## config.mk

```make
export PLATFORM = asap7
export DESIGN_NAME = regfile_write_arbiter_flat
export DESIGN_NICKNAME = d
export VERILOG_FILES = /design/src/rtl/regfile_write_arbiter_pkg.sv /design/src/rtl/regfile_write_arbiter_if.sv /design/src/rtl/regfile_write_arbiter_rr_arbiter2.sv /design/src/rtl/regfile_write_arbiter.sv /design/src/flat_wrapper.sv
export SDC_FILE = /design/constraint.sdc
export NUM_CORES = 1
export LEC_CHECK = 0
export BUFFER_PORTS_ARGS = -buffer_cell BUFx4_ASAP7_75t_R
export CAP_MARGIN = 10
export CORE_MARGIN = 3
export CORE_UTILIZATION = 53
export CORNER = TC
export DETAILED_ROUTE_END_ITERATION = 7
export MAX_ROUTING_LAYER = M5
export PLACE_DENSITY = 0.87
export RECOVER_POWER = 50
export SKIP_CTS_REPAIR_TIMING = 1
export SYNTH_ARGS = -nofsm -noshare
export SYNTH_HDL_FRONTEND = slang
export SYNTH_HIERARCHICAL = 1
export SYNTH_MINIMUM_KEEP_SIZE = 0
export SYNTH_SLANG_ARGS = --single-unit
export TNS_END_PERCENT = 10
```

## constraint.sdc

```tcl
# times in ps, capacitances in fF
create_clock -name clock -period 500 [get_ports clock]
set_clock_uncertainty 20 [all_clocks]
set_input_delay 50 -clock clock [delete_from_list [all_inputs] [get_ports clock]]
set_output_delay 50 -clock clock [all_outputs]
set_load 3 [all_outputs]
```

## src/rtl/regfile_write_arbiter_pkg.sv

```systemverilog
// rtl/regfile_write_arbiter_pkg.sv - shared widths, FSM state and requester ids for the write arbiter
package regfile_pkg;

    localparam int REG_ADDR_W = 5;
    localparam int REG_DATA_W = 32;
    localparam int NUM_REGS   = 1 << REG_ADDR_W;

    typedef enum logic {
        ST_CLEAR = 1'b0,
        ST_RUN   = 1'b1
    } state_e;

    // Values match the bit positions in the arbiter req/gnt vectors
    typedef enum logic {
        REQ_ALU = 1'b0,
        REQ_MEM = 1'b1
    } req_id_e;

endpackage

```

## src/rtl/regfile_write_arbiter_if.sv

```systemverilog
// rtl/regfile_write_arbiter_if.sv - writeback requester and register file write port bundle
interface regfile_write_arbiter_if #(
    parameter int DATA_W = 32,
    parameter int ADDR_W = 5
);

    logic              alu_valid;
    logic [ADDR_W-1:0] alu_rd;
    logic [DATA_W-1:0] alu_data;
    logic              alu_ready;

    logic              mem_valid;
    logic [ADDR_W-1:0] mem_rd;
    logic [DATA_W-1:0] mem_data;
    logic              mem_ready;

    logic              rf_we;
    logic [ADDR_W-1:0] rf_rd;
    logic [DATA_W-1:0] rf_wdata;
    logic              init_done;

    modport master (
        output alu_valid, alu_rd, alu_data,
        input  alu_ready,
        output mem_valid, mem_rd, mem_data,
        input  mem_ready,
        input  rf_we, rf_rd, rf_wdata, init_done
    );

    modport slave (
        input  alu_valid, alu_rd, alu_data,
        output alu_ready,
        input  mem_valid, mem_rd, mem_data,
        output mem_ready,
        output rf_we, rf_rd, rf_wdata, init_done
    );

endinterface

```

## src/rtl/regfile_write_arbiter_rr_arbiter2.sv

```systemverilog
// rtl/regfile_write_arbiter_rr_arbiter2.sv - two-way round-robin arbiter, priority flips only on a handshake
module rr_arbiter2
    import regfile_pkg::*;
(
    input  logic       clock,
    input  logic       reset_n,
    input  logic [1:0] req,
    input  logic       fire,
    output logic [1:0] gnt
);

    req_id_e last_grant_q;
    req_id_e last_grant_d;

    always_comb begin
        gnt = 2'b00;
        case (req)
            2'b01:   gnt = 2'b01;
            2'b10:   gnt = 2'b10;
            2'b11:   gnt = (last_grant_q == REQ_ALU) ? 2'b10 : 2'b01;
            default: gnt = 2'b00;
        endcase
    end

    always_comb begin
        last_grant_d = last_grant_q;
        if (fire) begin
            last_grant_d = gnt[1] ? REQ_MEM : REQ_ALU;
        end
    end

    always_ff @(posedge clock) begin
        if (!reset_n) begin
            last_grant_q <= REQ_MEM;
        end else begin
            last_grant_q <= last_grant_d;
        end
    end

endmodule

```

## src/rtl/regfile_write_arbiter.sv

```systemverilog
// rtl/regfile_write_arbiter.sv - register file write port owner: post-reset clear pass, then ALU/MEM round-robin writeback
module regfile_write_arbiter
    import regfile_pkg::*;
#(
    parameter int DATA_W         = REG_DATA_W,
    parameter int ADDR_W         = REG_ADDR_W,
    parameter int CLEAR_ON_RESET = 1
) (
    input  logic                    clock,
    input  logic                    reset_n,
    regfile_write_arbiter_if.slave  bus
);

    state_e            state_q,     state_d;
    logic [ADDR_W-1:0] clr_cnt_q,   clr_cnt_d;
    logic              init_done_q, init_done_d;
    logic              rf_we_q,     rf_we_d;
    logic [ADDR_W-1:0] rf_rd_q,     rf_rd_d;
    logic [DATA_W-1:0] rf_wdata_q,  rf_wdata_d;

    logic [1:0] req;
    logic [1:0] gnt;
    logic       fire;

    // Requests are invisible to the arbiter until the clear pass has finished
    assign req  = {bus.mem_valid, bus.alu_valid} & {2{init_done_q}};
    assign fire = |gnt;

    rr_arbiter2 u_rr_arbiter2 (
        .clock   (clock),
        .reset_n (reset_n),
        .req     (req),
        .fire    (fire),
        .gnt     (gnt)
    );

    assign bus.alu_ready = gnt[0];
    assign bus.mem_ready = gnt[1];
    assign bus.rf_we     = rf_we_q;
    assign bus.rf_rd     = rf_rd_q;
    assign bus.rf_wdata  = rf_wdata_q;
    assign bus.init_done = init_done_q;

    always_comb begin
        state_d     = state_q;
        clr_cnt_d   = clr_cnt_q;
        init_done_d = init_done_q;
        rf_we_d     = 1'b0;
        rf_rd_d     = rf_rd_q;
        rf_wdata_d  = rf_wdata_q;
        case (state_q)
            ST_CLEAR: begin
                rf_we_d    = 1'b1;
                rf_rd_d    = clr_cnt_q;
                rf_wdata_d = '0;
                clr_cnt_d  = clr_cnt_q + 1'b1;
                if (clr_cnt_q == '1) begin
                    state_d     = ST_RUN;
                    init_done_d = 1'b1;
                end
            end
            default: begin
                // x0 is hardwired: the handshake completes but the write is suppressed
                if (gnt[0]) begin
                    rf_we_d    = (bus.alu_rd != '0);
                    rf_rd_d    = bus.alu_rd;
                    rf_wdata_d = bus.alu_data;
                end else if (gnt[1]) begin
                    rf_we_d    = (bus.mem_rd != '0);
                    rf_rd_d    = bus.mem_rd;
                    rf_wdata_d = bus.mem_data;
                end
            end
        endcase
    end

    always_ff @(posedge clock) begin
        if (!reset_n) begin
            state_q     <= (CLEAR_ON_RESET != 0) ? ST_CLEAR : ST_RUN;
            init_done_q <= (CLEAR_ON_RESET == 0);
            clr_cnt_q   <= ADDR_W'(1);
            rf_we_q     <= 1'b0;
            rf_rd_q     <= '0;
            rf_wdata_q  <= '0;
        end else begin
            state_q     <= state_d;
            init_done_q <= init_done_d;
            clr_cnt_q   <= clr_cnt_d;
            rf_we_q     <= rf_we_d;
            rf_rd_q     <= rf_rd_d;
            rf_wdata_q  <= rf_wdata_d;
        end
    end

endmodule

```

## src/flat_wrapper.sv

```systemverilog
// flat-port wrapper written by rule: the top's interface ports become plain ports
module regfile_write_arbiter_flat import regfile_pkg::*;
#(
    parameter int DATA_W         = REG_DATA_W,
    parameter int ADDR_W         = REG_ADDR_W,
    parameter int CLEAR_ON_RESET = 1
)
  (clock, reset_n, bus_alu_valid, bus_alu_rd, bus_alu_data, bus_alu_ready, bus_mem_valid, bus_mem_rd, bus_mem_data, bus_mem_ready, bus_rf_we, bus_rf_rd, bus_rf_wdata, bus_init_done);
  regfile_write_arbiter_if #(.DATA_W(DATA_W), .ADDR_W(ADDR_W)) bus_i ();
  input  logic clock;
  input  logic reset_n;
  input wire logic [$bits(bus_i.alu_valid)-1:0] bus_alu_valid;
  input wire logic [$bits(bus_i.alu_rd)-1:0] bus_alu_rd;
  input wire logic [$bits(bus_i.alu_data)-1:0] bus_alu_data;
  output wire logic [$bits(bus_i.alu_ready)-1:0] bus_alu_ready;
  input wire logic [$bits(bus_i.mem_valid)-1:0] bus_mem_valid;
  input wire logic [$bits(bus_i.mem_rd)-1:0] bus_mem_rd;
  input wire logic [$bits(bus_i.mem_data)-1:0] bus_mem_data;
  output wire logic [$bits(bus_i.mem_ready)-1:0] bus_mem_ready;
  output wire logic [$bits(bus_i.rf_we)-1:0] bus_rf_we;
  output wire logic [$bits(bus_i.rf_rd)-1:0] bus_rf_rd;
  output wire logic [$bits(bus_i.rf_wdata)-1:0] bus_rf_wdata;
  output wire logic [$bits(bus_i.init_done)-1:0] bus_init_done;
  assign bus_i.alu_valid = bus_alu_valid;
  assign bus_i.alu_rd = bus_alu_rd;
  assign bus_i.alu_data = bus_alu_data;
  assign bus_alu_ready = bus_i.alu_ready;
  assign bus_i.mem_valid = bus_mem_valid;
  assign bus_i.mem_rd = bus_mem_rd;
  assign bus_i.mem_data = bus_mem_data;
  assign bus_mem_ready = bus_i.mem_ready;
  assign bus_rf_we = bus_i.rf_we;
  assign bus_rf_rd = bus_i.rf_rd;
  assign bus_rf_wdata = bus_i.rf_wdata;
  assign bus_init_done = bus_i.init_done;
  regfile_write_arbiter #(.DATA_W(DATA_W), .ADDR_W(ADDR_W), .CLEAR_ON_RESET(CLEAR_ON_RESET)) u_core (.clock(clock), .reset_n(reset_n), .bus(bus_i));
endmodule
```

==> results of run 1 <==
[per-layer routing]
layer	up-vias	track usage (%)
M1	1202	-
M2	1491	11.9
M3	203	10.4
M4	65	4.27
M5	0	4.06
M6	0	-
M7	-	-
[sequential cells by signal (all words and copies together) (netlist names)]
register                           count
u_core/bus.rf_rd                       5
u_core/bus.rf_wdata                   32
u_core/bus.rf_we                       1
u_core/state_q                         1
u_core/bus.init_done                   1
u_core/u_rr_arbiter2/last_grant_q      1
u_core/clr_cnt_q                       5
[power by group through the flow]
stage	combinational [mW]	sequential, mW	clock (mW)
global placement	0.0227	0.116	0
finish	0.0234	0.111	0.0644
CTS	0.0229	0.111	0.0650
global route	0.0244	0.111	0.0675
floorplan	0.00475	0.116	0
detailed placement	0.0228	0.116	0
[cell usage in the layout (no fill, tap or decap), types with 2 or more instances in the layout]
| cell | Yosys | layout |
|---|---|---|
| AND2x2 | 42 | 42 |
| AND3x1 | 3 | 3 |
| AO32x1 | 5 | 5 |
| AOI21x1 | 7 | 7 |
| BUFx10 | 0 | 2 |
| BUFx2 | 8 | 10 |
| BUFx3 | 5 | 4 |
| BUFx4 | 0 | 118 |
| DFFHQNx1 | 46 | 46 |
| INVx1 | 46 | 47 |
| INVx2 | 3 | 2 |
| INVx3 | 1 | 2 |
| NAND2x1 | 3 | 3 |
| NOR2x1 | 33 | 33 |
| OA211x2 | 33 | 33 |
| OA21x2 | 4 | 4 |
| OAI21x1 | 2 | 2 |
| OR2x2 | 4 | 4 |
| OR3x1 | 38 | 38 |
| OR4x1 | 2 | 2 |
| OR5x1 | 3 | 3 |
[area by class of cell]
class	count	area, um2	share of cell area (%)
multi-input cells	183	17.7	36.4
clock inverters	1	0.0729	0.150
well taps	58	1.69	3.48
clock buffers	7	0.773	1.59
flip-flops and latches	46	13.4	27.6
inverters	50	2.25	4.61
repair buffers	127	12.8	26.2
[cells by family after synthesis]
family          count (synthesis)  synth area share (%)
flops                          46                  38.0
buf+inv                        70                  11.9
simple gates                  129                  32.4
xor+xnor                        1                 0.495
compound gates                 53                  17.2
[worst max-delay path: cells and delay by family (launching register included)]
family	cells	cell delay, ps
buf+inv	3	86
compound gates	2	89
flops	1	61
simple gates	3	88
[final timing paths]
check                             from                 endpoint  slack [ps]  cells past startpoint
setup reg to reg  u_core/bus.init_done  u_core/bus.rf_wdata[11]         146                      8
hold / removal         bus_alu_data[4]   u_core/bus.rf_wdata[4]           3                      2
setup / recovery  u_core/bus.init_done  u_core/bus.rf_wdata[11]         146                      8
hold reg to reg   u_core/bus.init_done     u_core/bus.init_done          45                      2
[through the flow]
stage | total power [mW] | instances | hold WS (ps)
detailed placement | 0.139 | 459 | 46.8
floorplan | 0.120 | 299 | 36.6
global placement | 0.139 | 459 | 46.9
CTS | 0.199 | 467 | -10.4
global route | 0.203 | 472 | 0.144
finish | 0.199 | 472 | 3.48
==> impl_results.md, run 1 <==
* Register bit total from synthesis at 46
* Startpoint Class: register
* Sequential area share after synthesis at 38.0%
* Routed Antenna Nets at 0
* Critical-path cell list: INVx1 > AND2x2 > INVx2 > OA21x2 > BUFx3 > AND2x2 > OR3x1 > OA211x2
* Via Count at 2961
* CP most frequent cell: AND2x2
* Final period utilization at 70.8%
* M3 WL post-DR at 413 um
* Die area at 201 um2
* M4 WL at 152 um
* Clock buffer depth at 2
* Drt initial violations at 102
* Slew headroom at 62.7%
* CP max stage cell: DFFHQNx1
* Fill cells at 338
* Total negative slack at 0 ps
* Synth unique cells at 25
* Design area at 48.7 um2
* Synth Flop Type: DFFHQNx1
* Int Power at 155 uW
* Via density at 6.27
* Shortest period the worst path allows at 354 ps
* Mapped Nets at 377
* I/O Buffers at 118
* IO Pins at 119
* Worst setup margin at 146 ps
* Clock-pin slew on the worst setup and hold paths at 45 ps
* H-tree levels at 2
* Die extent in x at 14.2 um
* Final core utilization at 76.7%
* Power Density at 4080 nW/um2
* Placement Cell Area at 47.5 um2
* CTS tree: done
* Peak Freq at 2820 MHz
* Leading area contributor after synthesis: DFFHQNx1
* Worst min-delay path category: input pin to register
* Commonest cells in the netlist: DFFHQNx1, INVx1, AND2x2
* CP max stage delay at 61 ps
* DIE HEIGHT at 14.2 um
* Row cnt at 29
* Antenna fix cells at 0
* RSZ-0062 raised after global routing: false
* Synth Instances at 299
* Maximum number of pins on one net before global-route repair at 38
* CTS buffer count at 5
* Critical path class: register to register
* Fraction of registers with async set/reset at 0%
* Hold Fails Final Rpt at 0
* Synth top area cells: DFFHQNx1, OA211x2, AND2x2
* DRC at 0
* Detailed Place HPWL at 848 um
* Top-area cell type share of the netlist area at 38.0%
* Grt ovf at 0
* CP max FO at 30
* CP Data Required Time at 538 ps
* Vias in the first global route at 2907
* Detail-routed net length per standard cell at 2.22 um
* Worst-margin pin slew at 119 ps
* Ys Warns at 34
* First-pass GRT wire length at 1540 um
* Initial Util at 55.7%
* Pre-Repair DR Iteration Count at 4
* Sw Share at 22.2%
* Clk pwr share at 32.4%
* Max Cap Viol at 0
* WL final at 1050 um
* Setup WS pre-CTS at 155 ps
* Final GP Congestion at 0.552
* Global-route usage over all layers at 8.03%
* Share of layout cells above drive strength 1 at 53.9%
* LEAKAGE at 57.3 nW
* # nets final at 491
* CP Data Arrival Time at 392 ps
* Endpoint type of the worst setup path: register
* Layout area overhead at 37.7%
* Clock tree sinks at 46
* Final setup violation count at 0
* Post-Syn Area at 35.3 um2
* Outcome: finished, final reports clean
* WL M2 at 365 um
* Combinational cell fraction of total power at 11.8%
* Switching power at 44.0 uW
* Clock latency on the worst-skew pair at 58 ps
* Clock root cell: BUFx2
* Mean Syn Cell Area at 0.118 um2
* Final slew viol count at 0
* Highest Signal Layer: M5
* Core ar. at 63.4 um2
* VDD IR max at 1.18 mV
* Power share of the sequential group at 55.8%
Note: power is estimated with default switching activity, not from simulation.
==> run 2: changes to the inputs <==
--- a/config.mk
+++ b/config.mk
@@ -5,14 +5,15 @@
 export SDC_FILE = /design/constraint.sdc
 export NUM_CORES = 1
 export LEC_CHECK = 0
+export ABC_AREA = 1
 export BUFFER_PORTS_ARGS = -buffer_cell BUFx4_ASAP7_75t_R
 export CAP_MARGIN = 10
 export CORE_MARGIN = 3
-export CORE_UTILIZATION = 53
+export CORE_UTILIZATION = 45
 export CORNER = TC
 export DETAILED_ROUTE_END_ITERATION = 7
 export MAX_ROUTING_LAYER = M5
-export PLACE_DENSITY = 0.87
+export PLACE_DENSITY = 0.78
 export RECOVER_POWER = 50
 export SKIP_CTS_REPAIR_TIMING = 1
 export SYNTH_ARGS = -nofsm -noshare
==> constraint.sdc (replaced) <==
# times in ps, capacitances in fF
create_clock -name clock -period 289 [get_ports clock]
set_clock_uncertainty 20 [all_clocks]
set_input_delay 28.9 -clock clock [delete_from_list [all_inputs] [get_ports clock]]
set_output_delay 28.9 -clock clock [all_outputs]
set_load 3 [all_outputs]
==> run 2 against run 1 <==
Compared with the run above:
- the run now ends with negative hold slack unresolved
- sequential share of layout area shrank 4.7 points
- setup slack lost 140 ps
- critical endpoint is now u_core/bus.rf_wdata[2]
- largest power group unchanged
- via count grew 12%
- synthesized cell count shrank 6.0%
==> impl_results.md, run 2 <==
* Outcome: complete, but fails checks
* First-pass GRT wire length at 1550 um
* Die area at 226 um2
* Detailed Place HPWL at 888 um
* WL final at 1190 um
* CP max FO at 14
* Startpoint Class: register
* Clock root cell: BUFx2
* VDD IR max at 2.02 mV
* Most frequent cells in the layout: BUFx4, BUFx2, AOI21x1
* Clock-pin slew on the worst setup and hold paths at 45 ps
* Synth Flop Type: DFFHQNx1
* H-tree levels at 2
* Most frequent cell after synthesis: AOI21x1
* Via density at 5.80
* Final setup violation count at 0
* Vias in the first global route at 2767
* Critical path class: register to register
* Row cnt at 32
* Synth unique cells at 22
* Peak Freq at 3470 MHz
* Detail-routed net length per standard cell at 2.07 um
* Mapped Nets at 359
* Worst min-delay path category: input pin to register
* Share of layout cells above drive strength 1 at 53.1%
* Multi-input gate area at 18.8 um2
* Final slew viol count at 0
* Post-synthesis compound-gate area fraction at 31.6%
* Register bit total from synthesis at 46
* Routed Antenna Nets at 0
* Failing checks: negative hold slack
* Final period utilization at 99.7%
* Top-area cell type share of the netlist area at 36.5%
* Shortest period the worst path allows at 288 ps
* Synth Instances at 281
* Final GP Congestion at 0.562
* DRC at 0
* DIE HEIGHT at 15.0 um
* Worst hold slack at -24.9 ps
* Ys Warns at 34
* Simple-gate portion of the synthesized area at 19.4%
* Max Cap Viol at 0
* Synth top area cells: DFFHQNx1, AOI21x1, AOI22x1
* Critical path launch point: u_core/bus.init_done
* Power Density at 6030 nW/um2
* Slew headroom at 75.5%
* Commonest cells in the netlist: AOI21x1, DFFHQNx1, INVx1
* Fraction of registers with async set/reset at 0%
* Antenna fix cells at 0
* Max reg flops at 32
* RSZ-0062 raised after global routing: true
* Via Count at 3320
* Global-route usage over all layers at 7.05%
* # nets final at 585
* Placed instance count at 458
* Min-delay src: bus_alu_data[8]
* Worst-margin pin slew at 78.3 ps
* Fill cells at 387
* Leading area contributor after synthesis: DFFHQNx1
* Grt ovf at 0
* Register Area at 13.4 um2
* Main combinational cell family by area after synthesis: compound AO/OA/AOI/OAI gates
* Layout area overhead at 59.4%
* I/O Buffers at 118
* Worst r2r src: u_core/bus.init_done
* Drt initial violations at 81
* Xor/xnor share of the synthesized area at 0%
* Die extent in x at 15.0 um
* LEAKAGE at 61.4 nW
* Cell Count, Final, Fillers Out at 572
* Sequential area share after synthesis at 36.5%
* Maximum number of pins on one net before global-route repair at 33
* Core ar. at 77.4 um2
* Endpoint type of the worst setup path: register
* Pwr Total at 353 uW
* Clock buffer depth at 2
* Commonest non-fill, non-tap cell in the layout: BUFx4
* Clock latency on the worst-skew pair at 57 ps
* Mean Syn Cell Area at 0.131 um2
* CP Data Required Time at 309 ps
* IO Pins at 119
* Adder-cell area share of the yosys netlist at 0%
* CTS tree: done
* CTS buffer count at 5
* Pre-Repair DR Iteration Count at 2
* Clock tree sinks at 46
* Post-Syn Area at 36.7 um2
* Hold Fails Final Rpt at 21
* Initial Util at 47.4%
* CP Data Arrival Time at 308 ps
## run 2: critical path, stage by stage (launching register included)
cell      delay [ps]
DFFHQNx1          68
INVx2             16
AND2x2            26
AOI21x1           18
BUFx6f            26
INVx3              8
AND2x4            23
BUFx6f            28
AOI22x1           15
AOI21x1           16
## run 2: layer usage
metal | wire, um | global-route usage (%)
M5 | 82 | 2.35
M7 | 0 | -
M3 | 534 | 9.29
M6 | 0 | -
M2 | 440 | 11.6
M4 | 128 | 3.50
## run 2: cell type report
cell class	instances	share of cell area, %
clock inverter	2	0.249
inverter	52	4.23
multi-input combinational	168	32.1
sequential	46	22.9
timing repair buffer	234	36.5
tap	64	3.19
clock buffer	6	0.821
## run 2: logic make-up (layout without fill, tap and decap cells)
group,count (synthesis),in the layout
AOI/OAI and AO/OA,93,93
DFF,46,46
buffers and inverters,67,294
and+or+nand+nor,75,75
## run 2: final timing paths
| check | end | slack (ps) | cells after the start |
|---|---|---|---|
| worst max-delay path | u_core/bus.rf_wdata[2] | 1 | 9 |
| worst min-delay path | u_core/bus.rf_wdata[8] | -25 | 3 |
| worst max register to register | u_core/bus.rf_wdata[2] | 1 | 9 |
| worst min register to register | u_core/bus.init_done | 37 | 1 |
## run 2: power breakdown
group          internal [mW]  switching, mW  total, mW
Combinational         0.0478         0.0239     0.0718
Clock                 0.0270         0.0636     0.0906
Sequential             0.189        0.00218      0.191
## run 2: metrics by stage
step / hold WS (ps) / setup TNS, ps / worst slack [ps] / util, % / area (um2)
final: -24.9 / 0 / 0.953 / 75.6 / 58.6
after global routing: -27.8 / -57.1 / -6.39 / 75.6 / 58.6
after CTS: -29.4 / -63.3 / -61.5 / 65.0 / 50.4
after detailed placement: 37.0 / 0 / 9.16 / 64.2 / 49.7
after global placement: 36.5 / 0 / 12.7 / 64.2 / 49.7
after floorplan: 15.1 / -73.9 / -8.38 / - / 36.8
==> run 3: changes to the inputs <==
--- a/config.mk
+++ b/config.mk
@@ -8,12 +8,15 @@
 export ABC_AREA = 1
 export BUFFER_PORTS_ARGS = -buffer_cell BUFx4_ASAP7_75t_R
 export CAP_MARGIN = 10
+export CELL_PAD_IN_SITES_DETAIL_PLACEMENT = 1
+export CELL_PAD_IN_SITES_GLOBAL_PLACEMENT = 2
 export CORE_MARGIN = 3
-export CORE_UTILIZATION = 45
+export CORE_UTILIZATION = 27
 export CORNER = TC
 export DETAILED_ROUTE_END_ITERATION = 7
+export HOLD_SLACK_MARGIN = 6.0
 export MAX_ROUTING_LAYER = M5
-export PLACE_DENSITY = 0.78
+export PLACE_DENSITY_LB_ADDON = 0.1
 export RECOVER_POWER = 50
 export SKIP_CTS_REPAIR_TIMING = 1
 export SYNTH_ARGS = -nofsm -noshare
==> run 3 against run 2 <==
Compared with the run above:
- the run still ends with negative hold slack unresolved
- via count fell by 3.4%
- flip-flop and latch count is the same
- register-to-register slack gained 8 ps
- largest cell class unchanged
- highest routed layer unchanged
==> impl_results.md, run 3 (synthesis results as in run 2) <==
* # nets final at 592
* Max reg flops at 32
* Detailed Place HPWL at 960 um
* Critical path class: register to primary output
* LEAKAGE at 64.0 nW
* Row cnt at 42
* Fill cells at 904
* Clk pwr share at 29.9%
* Sw Share at 24.4%
* Final core utilization at 45.7%
* Worst hold slack at -23.5 ps
* IO Pins at 119
* H-tree levels at 2
* Die area at 312 um2
* Share of layout cells above drive strength 1 at 53.6%
* CTS tree: done
* Shortest period the worst path allows at 281 ps
* Pwr Total at 374 uW
* Final slew viol count at 0
* Peak Freq at 3560 MHz
* Cell Count, Final, Fillers Out at 599
* Vias in the first global route at 2804
* Outcome: complete, but fails checks
* Power share of the sequential group at 51.2%
* Grt ovf at 0
* Switching power at 91.3 uW
* Drt initial violations at 45
* CTS buffer count at 5
* WL final at 1260 um
* CP max stage cell: DFFHQNx1
* Die extent in x at 17.7 um
* CP Data Arrival Time at 232 ps
* DIE HEIGHT at 17.7 um
* Power Density at 6220 nW/um2
* Failing checks: negative hold slack
* Hold path depth at 3
* CP max FO at 6
* Combinational cell fraction of total power at 18.9%
* Endpoint type of the worst setup path: primary output
* Int Power at 283 uW
* Startpoint Class: register
* Clock buffer depth at 2
* Most frequent cells in the layout: BUFx4, BUFx2, AOI21x1
* Via density at 5.35
* Final period utilization at 97.1%
* Pre-Repair DR Iteration Count at 2
* Clock latency on the worst-skew pair at 59 ps
* RSZ-0062 raised after global routing: true
* Clock tree sinks at 46
* Commonest non-fill, non-tap cell in the layout: BUFx4
* I/O Buffers at 118
* Hold Fails Final Rpt at 23
* Via Count at 3207
* DRC at 0
* Routed Antenna Nets at 0
* Slew headroom at 63.8%
* Critical-path cell list: INVx2 > AND2x4 > INVx3 > AOI21x1 > BUFx6f > BUFx6f
* CP max stage delay at 63 ps
* Maximum number of pins on one net before global-route repair at 33
* CP most frequent cell: BUFx6f
* First-pass GRT wire length at 1640 um
* Final GP Congestion at 0.564
* Worst min-delay path category: input pin to register
* Max Cap Viol at 0
* VDD IR max at 1.96 mV
* Worst-margin pin slew at 116 ps
* Clock-pin slew on the worst setup and hold paths at 27 ps
* Register Area at 13.4 um2
* Detail-routed net length per standard cell at 2.10 um
* Global-route usage over all layers at 5.73%
* Core ar. at 132 um2
* CP Data Required Time at 240 ps
* R2R cell count at 9
* Antenna fix cells at 0
* Multi-input gate area at 18.8 um2
* Placed instance count at 481
* Layout area overhead at 63.8%
* Final setup violation count at 0
* R2R setup slack at 9 ps
* Clock root cell: BUFx4
* Initial Util at 27.9%
==> run 3: cell types whose count changed in the layout (fill, tap and decap cells not counted), sizes merged <==
cell and delta:
BUF +8, INV -1
==> run 3: worst paths after layout <==
check / from / end
worst max-delay path: u_core/bus.init_done / bus_alu_ready
worst min-delay path: bus_alu_data[23] / u_core/bus.rf_wdata[23]
worst max register to register: u_core/bus.init_done / u_core/bus.rf_wdata[4]
worst min register to register: u_core/bus.init_done / u_core/bus.init_done
==> run 3: power groups by stage <==
| stage | clock network (mW) | registers, mW | logic (mW) |
|---|---|---|---|
| CTS | 0.116 | 0.192 | 0.0484 |
| detailed placement | 0 | 0.200 | 0.0483 |
| finish | 0.112 | 0.192 | 0.0708 |
| floorplan | 0 | 0.200 | 0.0128 |
| global placement | 0 | 0.200 | 0.0482 |
| global route | 0.121 | 0.192 | 0.0740 |
==> run 3: critical path: cells and delay by family, from the launching register on <==
family / cells / cell delay, ps
buf+inv: 4 / 67
flops: 1 / 63
simple gates: 1 / 22
compound gates: 1 / 19
==> run 3: stage by stage <==
stage | setup TNS, ps | hold slack (ps) | setup WS, ps | instance area (um2)
6_report | 0 | -23.5 | 8.28 | 60.2
5_1_grt | -7.76 | -27.5 | -3.76 | 60.2
3_5_place_dp | 0 | 37.1 | 7.98 | 50.8
2_1_floorplan | -73.9 | 15.1 | -8.38 | 36.8
4_1_cts | -42.7 | -28.5 | -41.8 | 51.7
3_3_place_gp | 0 | 36.5 | 12.5 | 50.8
==> run 3: layout make-up <==
class                           instances  area share (%)
Multi-Input combinational cell        168            31.3
Timing Repair Buffer                  241            36.9
Clock inverter                          1           0.170
Sequential cell                        46            22.3
Inverter                               52            4.05
Clock buffer                            7            1.24
Tap cell                               84            4.07
==> run 3: routing by layer <==
layer	up-vias	wire, um	global-route usage (%)
M2	1602	456	8.73
M6	0	0	-
M1	1370	-	-
M3	142	522	7.51
M4	93	134	3.00
M7	-	0	-
M5	0	146	2.63
